**src/rtl/clause_prog_ctrl_if.sv**
```systemverilog
// Clause descriptor handshake between a host and clause_prog_ctrl.
//   valid/ready : descriptor transfer on an edge where both are high
//   col         : target clause column
//   vl / vr     : left/right variable index
//   sl / sr     : left/right literal sign
//   si          : clause SI bit
interface clause_prog_ctrl_if #(
    parameter int unsigned CW = 4
);
    logic          valid;
    logic          ready;
    logic [CW-1:0] col;
    logic [5:0]    vl;
    logic [5:0]    vr;
    logic          sl;
    logic          sr;
    logic          si;

    modport master (output valid, col, vl, vr, sl, sr, si, input ready);
    modport slave  (input valid, col, vl, vr, sl, sr, si, output ready);
endinterface

```
**src/rtl/clause_prog_ctrl.sv**
```systemverilog
// Programming sequencer for a bank of clause columns. Each accepted descriptor
// drives the addressed column through CLR, WRL, (WRR), SGN on the shared bus.
// The block also owns the global programming-mode signal.
//   clk_i, rst_ni  : clock, asynchronous active-low reset
//   prog_mode_i    : host request for programming mode
//   cmd_if         : descriptor handshake (slave side)
//   wl_sw_o        : per-row word-line enables
//   wl_sign_o      : sign-register word line
//   bl_en_o        : one-hot column select
//   bl_si/sl/sr_o  : bit-line data
//   sram_state_o   : programming mode broadcast
//   busy_o         : sequence in progress
//   err_o          : one-cycle pulse on a rejected descriptor
//   prog_cnt_o     : saturating count of programmed clauses
module clause_prog_ctrl #(
    parameter int unsigned NCOL = 16,
    parameter int unsigned CW   = 4,
    parameter int unsigned NV   = 60
) (
    input  logic                clk_i,
    input  logic                rst_ni,
    input  logic                prog_mode_i,
    clause_prog_ctrl_if.slave   cmd_if,
    output logic [NV-1:0]       wl_sw_o,
    output logic                wl_sign_o,
    output logic [NCOL-1:0]     bl_en_o,
    output logic                bl_si_o,
    output logic                bl_sl_o,
    output logic                bl_sr_o,
    output logic                sram_state_o,
    output logic                busy_o,
    output logic                err_o,
    output logic [15:0]         prog_cnt_o
);

    typedef enum logic [2:0] {StIdle, StClr, StWrl, StWrr, StSgn} state_e;

    localparam logic [6:0]  NvLim   = NV[6:0];
    localparam logic [CW:0] NcolLim = NCOL[CW:0];

    state_e        state_q;
    logic [CW-1:0] col_q;
    logic [5:0]    vl_q;
    logic [5:0]    vr_q;
    logic          sl_q;
    logic          sr_q;
    logic          si_q;
    logic          sram_q;
    logic          err_q;
    logic [15:0]   cnt_q;

    logic accept;
    logic bad_cmd;

    assign cmd_if.ready = (state_q == StIdle) & sram_q;
    assign accept       = cmd_if.valid & cmd_if.ready;
    assign bad_cmd      = ({1'b0, cmd_if.vl} >= NvLim) | ({1'b0, cmd_if.vr} >= NvLim) |
                          ({1'b0, cmd_if.col} >= NcolLim);

    always_ff @(posedge clk_i or negedge rst_ni) begin
        if (!rst_ni) begin
            state_q <= StIdle;
            col_q   <= '0;
            vl_q    <= '0;
            vr_q    <= '0;
            sl_q    <= 1'b0;
            sr_q    <= 1'b0;
            si_q    <= 1'b0;
            sram_q  <= 1'b0;
            err_q   <= 1'b0;
            cnt_q   <= '0;
        end else begin
            err_q <= 1'b0;
            unique case (state_q)
                StIdle: begin
                    // Mode changes only take effect between sequences.
                    sram_q <= prog_mode_i;
                    if (accept) begin
                        if (bad_cmd) begin
                            err_q <= 1'b1;
                        end else begin
                            col_q   <= cmd_if.col;
                            vl_q    <= cmd_if.vl;
                            vr_q    <= cmd_if.vr;
                            sl_q    <= cmd_if.sl;
                            sr_q    <= cmd_if.sr;
                            si_q    <= cmd_if.si;
                            state_q <= StClr;
                        end
                    end
                end
                StClr: state_q <= StWrl;
                // Both literals on one row are written together in WRL.
                StWrl: state_q <= (vl_q == vr_q) ? StSgn : StWrr;
                StWrr: state_q <= StSgn;
                StSgn: begin
                    state_q <= StIdle;
                    if (cnt_q != 16'hFFFF) begin
                        cnt_q <= cnt_q + 16'd1;
                    end
                end
                default: state_q <= StIdle;
            endcase
        end
    end

    always_comb begin
        wl_sw_o   = '0;
        wl_sign_o = 1'b0;
        bl_en_o   = '0;
        bl_si_o   = 1'b0;
        bl_sl_o   = 1'b0;
        bl_sr_o   = 1'b0;
        unique case (state_q)
            StIdle: ;
            StClr: begin
                bl_en_o = {{(NCOL-1){1'b0}}, 1'b1} << col_q;
                wl_sw_o = '1;
            end
            StWrl: begin
                bl_en_o = {{(NCOL-1){1'b0}}, 1'b1} << col_q;
                wl_sw_o = {{(NV-1){1'b0}}, 1'b1} << vl_q;
                bl_sl_o = 1'b1;
                bl_sr_o = (vl_q == vr_q);
            end
            StWrr: begin
                bl_en_o = {{(NCOL-1){1'b0}}, 1'b1} << col_q;
                wl_sw_o = {{(NV-1){1'b0}}, 1'b1} << vr_q;
                bl_sr_o = 1'b1;
            end
            StSgn: begin
                bl_en_o   = {{(NCOL-1){1'b0}}, 1'b1} << col_q;
                wl_sign_o = 1'b1;
                bl_si_o   = si_q;
                bl_sl_o   = sl_q;
                bl_sr_o   = sr_q;
            end
            default: ;
        endcase
    end

    assign sram_state_o = sram_q;
    assign busy_o       = (state_q != StIdle);
    assign err_o        = err_q;
    assign prog_cnt_o   = cnt_q;

endmodule

```
**src/flat_wrapper.sv**
```systemverilog
// flat-port wrapper written by rule: the top's interface ports become plain ports
module clause_prog_ctrl_flat 
#(
    parameter int unsigned NCOL = 16,
    parameter int unsigned CW   = 4,
    parameter int unsigned NV   = 60
)
  (clk_i, rst_ni, prog_mode_i, wl_sw_o, wl_sign_o, bl_en_o, bl_si_o, bl_sl_o, bl_sr_o, sram_state_o, busy_o, err_o, prog_cnt_o, cmd_if_valid, cmd_if_col, cmd_if_vl, cmd_if_vr, cmd_if_sl, cmd_if_sr, cmd_if_si, cmd_if_ready);
  clause_prog_ctrl_if #(.CW(CW)) cmd_if_i ();
  input  logic clk_i;
  input  logic rst_ni;
  input  logic prog_mode_i;
  output logic [NV-1:0] wl_sw_o;
  output logic wl_sign_o;
  output logic [NCOL-1:0] bl_en_o;
  output logic bl_si_o;
  output logic bl_sl_o;
  output logic bl_sr_o;
  output logic sram_state_o;
  output logic busy_o;
  output logic err_o;
  output logic [15:0] prog_cnt_o;
  input wire logic [$bits(cmd_if_i.valid)-1:0] cmd_if_valid;
  input wire logic [$bits(cmd_if_i.col)-1:0] cmd_if_col;
  input wire logic [$bits(cmd_if_i.vl)-1:0] cmd_if_vl;
  input wire logic [$bits(cmd_if_i.vr)-1:0] cmd_if_vr;
  input wire logic [$bits(cmd_if_i.sl)-1:0] cmd_if_sl;
  input wire logic [$bits(cmd_if_i.sr)-1:0] cmd_if_sr;
  input wire logic [$bits(cmd_if_i.si)-1:0] cmd_if_si;
  output wire logic [$bits(cmd_if_i.ready)-1:0] cmd_if_ready;
  assign cmd_if_i.valid = cmd_if_valid;
  assign cmd_if_i.col = cmd_if_col;
  assign cmd_if_i.vl = cmd_if_vl;
  assign cmd_if_i.vr = cmd_if_vr;
  assign cmd_if_i.sl = cmd_if_sl;
  assign cmd_if_i.sr = cmd_if_sr;
  assign cmd_if_i.si = cmd_if_si;
  assign cmd_if_ready = cmd_if_i.ready;
  clause_prog_ctrl #(.NCOL(NCOL), .CW(CW), .NV(NV)) u_core (.clk_i(clk_i), .rst_ni(rst_ni), .prog_mode_i(prog_mode_i), .cmd_if(cmd_if_i), .wl_sw_o(wl_sw_o), .wl_sign_o(wl_sign_o), .bl_en_o(bl_en_o), .bl_si_o(bl_si_o), .bl_sl_o(bl_sl_o), .bl_sr_o(bl_sr_o), .sram_state_o(sram_state_o), .busy_o(busy_o), .err_o(err_o), .prog_cnt_o(prog_cnt_o));
endmodule
```
**config.mk**
```make
export PLATFORM = asap7
export DESIGN_NAME = clause_prog_ctrl_flat
export DESIGN_NICKNAME = d
export VERILOG_FILES = /design/src/rtl/clause_prog_ctrl_if.sv /design/src/rtl/clause_prog_ctrl.sv /design/src/flat_wrapper.sv
export SDC_FILE = /design/constraint.sdc
export NUM_CORES = 1
export LEC_CHECK = 0
export BUFFER_PORTS_ARGS = -buffer_cell BUFx2_ASAP7_75t_R
export CAP_MARGIN = 0
export CORE_ASPECT_RATIO = 2
export CORE_MARGIN = 2
export CORE_UTILIZATION = 53
export CORNER = WC
export DETAILED_ROUTE_END_ITERATION = 8
export GPL_TIMING_DRIVEN = 0
export PLACE_DENSITY = 0.82
export REMOVE_ABC_BUFFERS = 1
export SLEW_MARGIN = 25
export SYNTH_ARGS = -nofsm -noshare
export SYNTH_HDL_FRONTEND = slang
export SYNTH_SLANG_ARGS = --single-unit
```
**constraint.sdc**
```tcl
# times in ps, capacitances in fF
create_clock -name clk_i -period 440 [get_ports clk_i]
set_clock_uncertainty 15 [all_clocks]
set_input_delay 22 -clock clk_i [delete_from_list [all_inputs] [get_ports clk_i]]
set_output_delay 22 -clock clk_i [all_outputs]
set_load 0.5 [all_outputs]
```
* Yosys cells after proc, flatten, opt, wreduce, memory -nomap -nowiden
Index checks and enable logic that the tools add are counted.
** Word-level totals
- Register bits :: 40
- Logic and storage cells :: 47
** Operators by class
- $add $sub $neg :: 1
- Order comparisons :: 2
- Equality and inequality tests :: 8
- Shift operators :: 3
- Multiplexer cells :: 13
- Bitwise operators :: 4
- Reduce and logical (&&, ||, !) cells :: 6
** Operators with widths (count)
- $pmux 60 s3 :: 1
- $shl 1x6->60 const A :: 2
- $add 16x1->16 const B :: 1
- $mux 16 :: 1
- $ne 16x16->1 const B :: 1
- $shl 1x4->16 const A :: 1
- $ge 6x6->1 const B :: 2
- $pmux 3 s4 :: 1
- $mux 3 :: 3
- $eq 3x2->1 const B :: 2
- $eq 6x6->1 :: 1
- $mux 1 :: 5
- $reduce_and 2->1 :: 2
- $reduce_or 4->1 :: 1
- $eq 3x1->1 const B :: 1
- $eq 3x3->1 const B :: 1
- $logic_not 3->1 :: 1
- $pmux 1 s3 :: 1
- $reduce_and 3->1 :: 1
- $reduce_bool 3->1 :: 1
- $and 1x1->1 :: 2
- $ne 2x1->1 const B :: 1
- $ne 2x2->1 const B :: 1
- $pmux 1 s2 :: 1
- 2 further kinds :: 2

* Longest topological paths before layout
Gate-level depths: netlist of run 1.
- Depth in word-level cells :: 5
- Gate-level depth with buffers :: 8
- Depth with buffers taken out :: 5

* Least setup slack after synthesis of run 1
No wires, ideal clock.
- Kind :: flip-flop to output port
- Start point :: register u_core.state_q[0]
- End point :: output wl_sw_o[2]
- Data arrival time :: 383.5 ps
- Setup slack :: 19.5 ps
- Stages on the path, launching flop included :: 9
- Buffers on the path :: 4
- Cell sequence :: DFFASRHQNx1 -> BUFx6f -> INVx3 -> AND3x1 -> BUFx6f -> OAI21x1 -> BUFx2 -> AO32x1 -> BUFx3
** Between the ends
- Cells in the longest elaborated chain, start to end :: 2
** RTL lines
- start, declared :: line clause_prog_ctrl.sv:41 : state_e state_q;
- start signal, assigned :: line clause_prog_ctrl.sv:62 : state_q <= StIdle;
- start signal, assigned :: line clause_prog_ctrl.sv:88 : state_q <= StClr;
- start signal, assigned :: line clause_prog_ctrl.sv:92 : StClr: state_q <= StWrl;
- $eq 3x2->1 / $eq 3x1->1 (equally long branches) :: line clause_prog_ctrl.sv:114 : unique case (state_q)
- $pmux 60 s3 * :: line clause_prog_ctrl.sv:114
- end, declared :: line flat_wrapper.sv:13 : output logic [NV-1:0] wl_sw_o;
Every way passes the cells marked *; elsewhere a longest branch is shown, timed or not.

* Worst setup path in the final report of run 1
- Start point :: register u_core.state_q[1]
- End point :: output wl_sw_o[6]
Same word-level chain as after synthesis.

==> reports/metrics.csv, run 1 <==
metric;value;unit
pwr-share-comb;75.4;%
tritoncts_buffers;5;
critical_path_class;reg -> out;
ant_nets;0;
cts_sinks;40;
report.final.slew_viol_count;0;
antenna_cells_inserted;0;
detailedPlacementHpwl;1016;µm
layoutNonFillerInstCount;701;
finalCoreUtilization;77.15;%
power_frac_seq;17.7;%
first_pass_grt_wire_length;2281;µm
globalRoutem4Util;2.387;%
crit_fanout;8;
number_of_detailed_route_iterations_in_the_first_pass;4;
groute.layer.m2.usage;15.32;%
most_frequently_used_cell_type_in_the_post_synthesis_netlist;BUFx2;
worst_skew_pair_later_pin_latency;81;ps
layout-drive-gt1-share;51.75;%
status;finished, violations left;
category_of_the_worst_setup_path_capture_point;output pin;
cts.clk_slew.worst_paths;34;ps
worst_slack;-91.05;ps
global_route.overflow_total;0;
grt_setup_unrepaired;yes;
synthTopCellsByArea;DFFASRHQNx1, AO32x1, BUFx2, BUFx3, XNOR2x2;
synth.cells.most_frequent;BUFx2, AO32x1, DFFASRHQNx1;
top_level_ports;123;
yosys.cell_types.count;32;
global_route.peak_usage_layer;M3;
clock_path_buffers;2;
cts_tree;done;
hold_path.class;in -> reg;
synth-seq-area-share;29.83;%
syn_avg_cell_area;0.1219;µm²
p_leak;971.8;nW
number_of_global_route_vias_before_repair;4409;
ir_drop;3223;µV
timing.critical_path.required;403;ps
grt_use_total;8.927;%
routed-via-count;4968;
start_util;54.90;%
die-width;10.92;µm
core_area;92.58;µm²
areaGrowthSynthToFinish;40.53;%
synth-warning-count;1;
max-cap-violations;0;
critical_path.most_common_cell;BUFx3;
report.final.setup_viol;98;
die_h;17.85;µm
drc;0;
highest_delay_cell_along_the_critical_path;DFFASRHQNx1;
power.switching;0.0003097;W
drt-vias-per-instance;7.087;
placementRows;50;
clock.fmax;1883;MHz
synth_area_leader_cell;DFFASRHQNx1;
worst_hold_slack;4.042;ps
design.die.area;195.0;µm²
synthCells;417;
worstMarginPinSlew;124.6;ps
violations;negative setup slack;
sw_frac_of_total;41.16;%
post-route-period-util;120.7;%
timing.slew.headroom;61.08;%
post-synth-top-area-fraction;29.83;%
finalCriticalPeriod;531.0;ps
grt_max_degree;59;
design_power_total;0.0007522;W
internal_power_component;0.0004416;W
synth-async-reset-ratio;100.0;%
power_per_cell_area;10530;mW/mm²
drt-initial-drc-count;281;
root_buffer_cell;BUFx4;
placement.setup.worst_slack;-140.5;ps
drt-wirelength-per-cell;2.203;µm
postSynthRegisterBits;40;
crit_path_start_kind;register;
route.final.wire_length;1544;µm
place_congestion;0.5500;
io_buffer_count;122;
crit_path_cell_trace;BUFx3 -> BUFx6f -> BUFx12f -> OR5x1 -> OAI21x1 -> AO32x1 -> BUFx3;
timing.final.hold_violations;0;
critPathMaxStageDelay;100;ps
groute.layer.m3.usage;21.15;%
maximum_level_of_the_cts_h_tree;2;
fin_nets;623;
dp.cells;592;
clkPwrFrac;6.9;%
synthFlopType;DFFASRHQNx1;
synth.cell_area;50.83;µm²
worst_ep_arrival_time;494;ps
==> routing by layer <==
layer | vias to the layer above | routed length [µm]
M1 | 1780 | -
M2 | 2624 | 433
M3 | 455 | 848
M4 | 107 | 156
M5 | 2 | 105
M6 | 0 | 0
M7 | - | 0
==> stage by stage <==
step	setup TNS [ps]	instance area (µm²)
after floorplan	-21930	44.66
after global placement	-34949	56.47
after detailed placement	-10041	57.68
after CTS	-6609	68.73
after global routing	-7746	71.43
final	-6700	71.43
==> kinds of logic after synthesis <==
logic type,Yosys count,share of synthesized area (%)
buffers and inverters,136,19.13
AND/OR/NAND/NOR,114,21.26
AO/OA/AOI/OAI,108,24.01
flip-flops,40,29.83
XOR/XNOR,18,5.680
other,1,0.08606
==> layout by cell type, fill, tap and decap left out, types with 7 or more instances in the layout <==
cell type    synthesis  final
AND3x1              12     11
AND2x2              20     10
AOI21x1              5      7
TIEHIx1              1     40
BUFx6f               6     21
BUFx12f              0      7
AND2x4               0     10
AO21x1              14     14
NOR2x1              18     17
OAI21x1             10     13
XNOR2x2             12     12
BUFx2               64    111
BUFx3               24     87
NAND2x1             17     13
AO32x1              62     61
OR4x1               10     10
DFFASRHQNx1         40     40
OA21x2               9      9
OR5x1               10     10
INVx1               36     35
OR3x1               11     10
==> worst max-delay path: cells and delay by family (launching register included) <==
family	cells	cell delay, ps
DFF	1	100
and+or+nand+nor	1	91
buffers and inverters	4	126
AOI/OAI and AO/OA	2	92
==> power by group through the flow <==
| stage | Clock (W) | Sequential, W | Combinational (W) |
|---|---|---|---|
| CTS | 0.0000524 | 0.000133 | 0.000523 |
| finish | 0.0000520 | 0.000133 | 0.000567 |
| global route | 0.0000542 | 0.000135 | 0.000588 |
| detailed placement | 0 | 0.000142 | 0.000398 |
| global placement | 0 | 0.000155 | 0.000367 |
| floorplan | 0 | 0.000148 | 0.000249 |
==> path summary, 6_finish.rpt <==
kind	startpoint	endpoint	slack, ps	cells past startpoint
min in group asynchronous	rst_ni	u_core.prog_cnt_o[9]	11	5
max in group asynchronous	rst_ni	u_core.sram_state_o	352	5
max reg2reg	u_core.state_q[1]	u_core.si_q	-49	10
max	u_core.state_q[1]	wl_sw_o[6]	-91	7
min reg2reg	u_core.prog_cnt_o[3]	u_core.prog_cnt_o[3]	79	1
min	cmd_if_col[0]	u_core.col_q[0]	4	4
==> state kept, by name (all words and copies together), names as in the netlist <==
name	cells
u_core.state_q	3
u_core.sram_state_o	1
u_core.col_q	4
u_core.vl_q	6
u_core.err_o	1
u_core.prog_cnt_o	16
u_core.sl_q	1
u_core.vr_q	6
u_core.sr_q	1
u_core.si_q	1
==> area by class of cell <==
cell class	instances	area (µm²)
Inverter	40	2.245
Tap cell	100	2.916
Fill cell	414	21.16
Tie cell	40	1.750
Sequential cell	40	15.16
Multi-Input combinational cell	246	27.72
Clock buffer	8	0.8311
Timing Repair inverter	1	0.1166
Timing Repair Buffer	226	20.69
==> repair_timing <==
action                                  in CTS  in global routing
cloned                                       9                  0
endpoints found under the hold margin       61                  1
pin swaps                                   45                 30
setup buffers                               31                 18
hold buffers                                44                  1
endpoints found under the setup margin     116                101
No activity file was read; power rests on OpenSTA's default activity.
==> inputs of run 2 (changes only) <==
--- a/config.mk
+++ b/config.mk
@@ -14,6 +14,7 @@
 export DETAILED_ROUTE_END_ITERATION = 8
 export GPL_TIMING_DRIVEN = 0
 export PLACE_DENSITY = 0.82
+export RECOVER_POWER = 25
 export REMOVE_ABC_BUFFERS = 1
 export SLEW_MARGIN = 25
 export SYNTH_ARGS = -nofsm -noshare
==> reports/metrics.csv, run 2 (synthesized netlist as in run 1, its figures left out) <==
metric;value;unit
ir_drop;3235;µV
worst_skew_pair_later_pin_latency;81;ps
place_congestion;0.5500;
reg2reg_slack;-49;ps
grt_use_total;8.927;%
multi_input_area;27.72;µm²
worst_ep_arrival_time;494;ps
areaGrowthSynthToFinish;40.36;%
ant_nets;0;
timing.critical_path.required;403;ps
dp.cells;592;
root_buffer_cell;BUFx4;
grt_setup_unrepaired;yes;
core_area;92.58;µm²
start_util;54.90;%
placement.setup.worst_slack;-140.5;ps
report.final.setup_viol;98;
number_of_buffers_and_inverters_on_the_critical_path;4;
report.final.slew_viol_count;0;
placementRows;50;
power_per_cell_area;10540;mW/mm²
critical_path_class;reg -> out;
reg2reg_to;u_core.si_q;
violations;negative setup slack;
status;finished, violations left;
timing.slew.headroom;12.99;%
worst_slack;-90.66;ps
tritoncts_buffers;5;
drt-wirelength-per-cell;2.223;µm
timing.final.hold_violations;0;
die-width;10.92;µm
layout_common_cells;BUFx2, BUFx3, AO32x1;
num-fill-cells;417;
critPathMaxStageDelay;100;ps
hold_path.class;in -> reg;
cts_sinks;40;
grt_max_degree;59;
number_of_detailed_route_iterations_in_the_first_pass;4;
first_pass_grt_wire_length;2281;µm
clock_path_buffers;2;
layout-drive-gt1-share;51.75;%
number_of_flip_flops_under_the_largest_register_name;16;
io_buffer_count;122;
fin_nets;623;
worstMarginPinSlew;278.4;ps
path_delay_family;buffers and inverters;
reg2regPathDepth;10;
top_level_ports;123;
cts_tree;done;
drt-vias-per-instance;7.091;
post-route-period-util;120.6;%
worstReg2RegStart;u_core.state_q[1];
crit_path_start_kind;register;
critical_path.most_common_cell;BUFx3;
cts.clk_slew.worst_paths;34;ps
antenna_cells_inserted;0;
maximum_level_of_the_cts_h_tree;2;
number_of_global_route_vias_before_repair;4409;
routed-via-count;4971;
design.die.area;195.0;µm²
max-cap-violations;0;
worst_hold_slack;3.282;ps
worstSetupPathDepth;7;
highest_delay_cell_along_the_critical_path;DFFASRHQNx1;
worst_setup_path_startpoint;u_core.state_q[1];
p_leak;969.5;nW
die_h;17.85;µm
route.final.wire_length;1558;µm
drc;0;
finalCriticalPeriod;530.7;ps
seq_area;15.16;µm²
category_of_the_worst_setup_path_capture_point;output pin;
mostFrequentLayoutCell;BUFx2;
crit_fanout;8;
crit_path_cell_trace;BUFx3 -> BUFx6f -> BUFx12f -> OR5x1 -> OAI21x1 -> AO32x1 -> BUFx3;
setup.worst_path.end;wl_sw_o[6];
clock.fmax;1884;MHz
layoutNonFillerInstCount;701;
drt-initial-drc-count;278;
global_route.overflow_total;0;
detailedPlacementHpwl;1016;µm
## run 2: cell types whose count changed in the layout (fill, tap and decap cells not counted)
cell / before / now
BUFx3: 87 / 86
BUFx2: 111 / 113
BUFx6f: 21 / 20
## run 2: cell type report
cell class                 instances  share of cell area [%]
tie                               40                   2.452
inverter                          40                   3.147
sequential                        40                   21.25
tap                              100                   4.087
timing repair buffer             226                   28.88
timing repair inverter             1                  0.1635
clock buffer                       8                   1.165
multi-input combinational        246                   38.85
## run 2: how the worst min path moves through the flow
| stage | startpoint | endpoint | slack (ps) | cells after the start |
|---|---|---|---|---|
| 2_1_floorplan | rst_ni | u_core.col_q[0] | -21 | 0 |
| 3_3_place_gp | cmd_if_vr[1] | u_core.vr_q[1] | 43 | 2 |
| 3_5_place_dp | cmd_if_col[0] | u_core.col_q[0] | 44 | 2 |
| 4_1_cts | cmd_if_valid | u_core.err_o | 0.9 | 3 |
| 5_1_grt | cmd_if_col[0] | u_core.col_q[0] | 2 | 4 |
| 6_report | cmd_if_col[0] | u_core.col_q[0] | 3 | 4 |
## run 2: through the flow
step           instance area (µm²)   power, W  setup TNS (ps)  util (%)
3_3_place_gp                 56.47  0.0005220          -34949     60.99
3_5_place_dp                 57.68  0.0005396          -10041     62.30
2_1_floorplan                44.66  0.0003975          -21930         -
6_report                     71.34  0.0007521           -6714     77.06
5_1_grt                      71.34  0.0007763           -7746     77.06
4_1_cts                      68.73  0.0007088           -6609     74.24
## run 2: layer usage
layer / wire length, µm / part of all wire (%) / track usage, %
M4: 157 / 10 / 2.387
M2: 439 / 28 / 15.32
M6: 0 / 0 / 0.06254
M7: 0 / 0 / 0.2609
M3: 855 / 55 / 21.15
M5: 105 / 6.7 / 3.809
## run 2: worst min-delay path, cell delays in order
cell and delay, ps:
BUFx2 23, BUFx2 26, BUFx2 26, AO21x1 28
## run 2: what timing repair did
action                                  4_1_cts  5_1_grt
setup buffers                                31       18
endpoints found under the setup margin      116      101
hold endpoints to repair                     61        1
gates cloned                                  9        0
pin swaps                                    45       30
hold buffers                                 44        1
## run 2: where the power goes
part / leakage, nW / switching (W) / internal, W / total (W)
registers: 84.6 / 0.0000292 / 0.000104 / 0.000133
clock network: 13.4 / 0.0000264 / 0.0000255 / 0.0000519
logic: 871 / 0.000254 / 0.000312 / 0.000567
==> inputs of run 3 (changes only) <==
--- a/config.mk
+++ b/config.mk
@@ -13,6 +13,7 @@
 export CORNER = WC
 export DETAILED_ROUTE_END_ITERATION = 8
 export GPL_TIMING_DRIVEN = 0
+export MAX_ROUTING_LAYER = M5
 export PLACE_DENSITY = 0.82
 export RECOVER_POWER = 25
 export REMOVE_ABC_BUFFERS = 1
==> reports/metrics.csv, run 3 (synthesized netlist as in run 1, its figures left out) <==
metric;value;unit
status;finished, violations left;
violations;negative setup slack;
finalCriticalPeriod;533.4;ps
maximum_level_of_the_cts_h_tree;2;
worst_ep_arrival_time;496;ps
worst_skew_pair_later_pin_latency;81;ps
first_pass_grt_wire_length;2291;µm
die_h;17.85;µm
crit_fanout;6;
drc;0;
path_delay_family;buffers and inverters;
timing.critical_path.required;403;ps
category_of_the_worst_setup_path_capture_point;output pin;
placement.cell_area;57.68;µm²
start_util;54.90;%
placementRows;50;
design_power_total;0.0007606;W
grt_use_total;11.74;%
worstMarginPinSlew;275.9;ps
layout.cell_area.non_filler;71.24;µm²
cts.clk_slew.worst_paths;34;ps
layout_common_cells;BUFx2, BUFx3, AO32x1;
grt_setup_unrepaired;yes;
post-route-period-util;121.2;%
number_of_global_route_vias_before_repair;4402;
design.die.area;195.0;µm²
cts_tree;done;
min-delay-start;cmd_if_vr[1];
detailedPlacementHpwl;1016;µm
core_area;92.58;µm²
layout-drive-gt1-share;51.51;%
route.final.wire_length;1593;µm
number_of_detailed_route_iterations_in_the_first_pass;4;
worstReg2RegStart;u_core.state_q[1];
max-cap-violations;0;
crit_path_start_kind;register;
worst_slack;-93.42;ps
clock_path_buffers;2;
clock.fmax;1875;MHz
worst_setup_path_startpoint;u_core.state_q[1];
mostFrequentLayoutCell;BUFx2;
root_buffer_cell;BUFx4;
hold_path.class;in -> reg;
power_per_cell_area;10680;mW/mm²
report.final.setup_viol;97;
timing.final.hold_violations;0;
tritoncts_buffers;5;
areaGrowthSynthToFinish;40.16;%
p_leak;972.2;nW
critical_path_class;reg -> out;
critPathMaxStageDelay;96;ps
crit_path_cell_trace;BUFx3 -> BUFx6f -> BUFx12f -> OR5x1 -> AOI221x1 -> AO32x1 -> BUFx3;
drt-vias-per-instance;7.205;
ant_nets;0;
critical_path.most_common_cell;BUFx3;
cts_sinks;40;
io_buffer_count;122;
ir_drop;3316;µV
antenna_cells_inserted;0;
fin_nets;620;
number_of_buffers_and_inverters_on_the_critical_path;4;
drt-initial-drc-count;285;
report.final.slew_viol_count;0;
num-fill-cells;402;
grt_max_degree;59;
timing.slew.headroom;13.79;%
routed-via-count;5029;
drt-wirelength-per-cell;2.282;µm
global_route.overflow_total;0;
top_level_ports;123;
die-width;10.92;µm
place_congestion;0.6141;
number_of_flip_flops_under_the_largest_register_name;16;
highest_delay_cell_along_the_critical_path;DFFASRHQNx1;
run 3: metal layers:
layer | track usage, % | wire length [µm] | vias up
M2 | 15.48 | 422 | 2583
M4 | 2.609 | 181 | 130
M7 | - | 0 | -
M3 | 21.00 | 864 | 541
M1 | - | - | 1775
M5 | 4.301 | 125 | 0
M6 | - | 0 | 0
run 3: where the power goes:
part / internal (W) / switching [W]
logic: 0.000314 / 0.000261
clock network: 0.0000255 / 0.0000262
registers: 0.000104 / 0.0000290
run 3: worst paths after layout:
kind | depth (start not counted) | slack (ps) | end
worst min register to register | 1 | 78 | u_core.prog_cnt_o[3]
min in group asynchronous | 5 | 67 | u_core.prog_cnt_o[9]
worst min-delay path | 4 | 4 | u_core.vr_q[1]
worst max register to register | 10 | -31 | u_core.si_q
max in group asynchronous | 5 | 276 | u_core.err_o
worst max-delay path | 7 | -93 | wl_sw_o[31]
run 3: area by class of cell:
type | count | area [µm²] | area share [%]
inverter | 40 | 2.070 | 2.906
timing repair buffer | 221 | 20.19 | 28.35
tie | 40 | 1.750 | 2.456
timing repair inverter | 2 | 0.2624 | 0.3684
clock buffer | 8 | 0.8311 | 1.167
multi-input combinational | 247 | 28.05 | 39.38
sequential | 40 | 15.16 | 21.29
tap | 100 | 2.916 | 4.093
run 3: what timing repair did:
action	4_1_cts	5_1_grt
gates cloned	9	3
hold endpoints to repair	61	1
endpoints found under the setup margin	116	100
pin swaps	45	34
setup buffers	29	17
hold buffers	44	1
run 3: through the flow:
step | hold WS (ps) | setup WS [ps] | std cells | util (%) | TNS, ps
2_1_floorplan | -21.25 | -218.1 | 360 | - | -21930
3_3_place_gp | 43.35 | -347.8 | 582 | 60.99 | -34958
3_5_place_dp | 43.70 | -140.6 | 592 | 62.30 | -10048
4_1_cts | 0.8623 | -81.28 | 682 | 74.14 | -6605
5_1_grt | 1.444 | -102.3 | 698 | 76.94 | -7151
6_report | 3.891 | -93.42 | 698 | 76.94 | -6102
run 3: worst min-delay path, delay by kind of cell:
family,cells,cell delay (ps)
buf+inv,3,75
compound gates,1,29
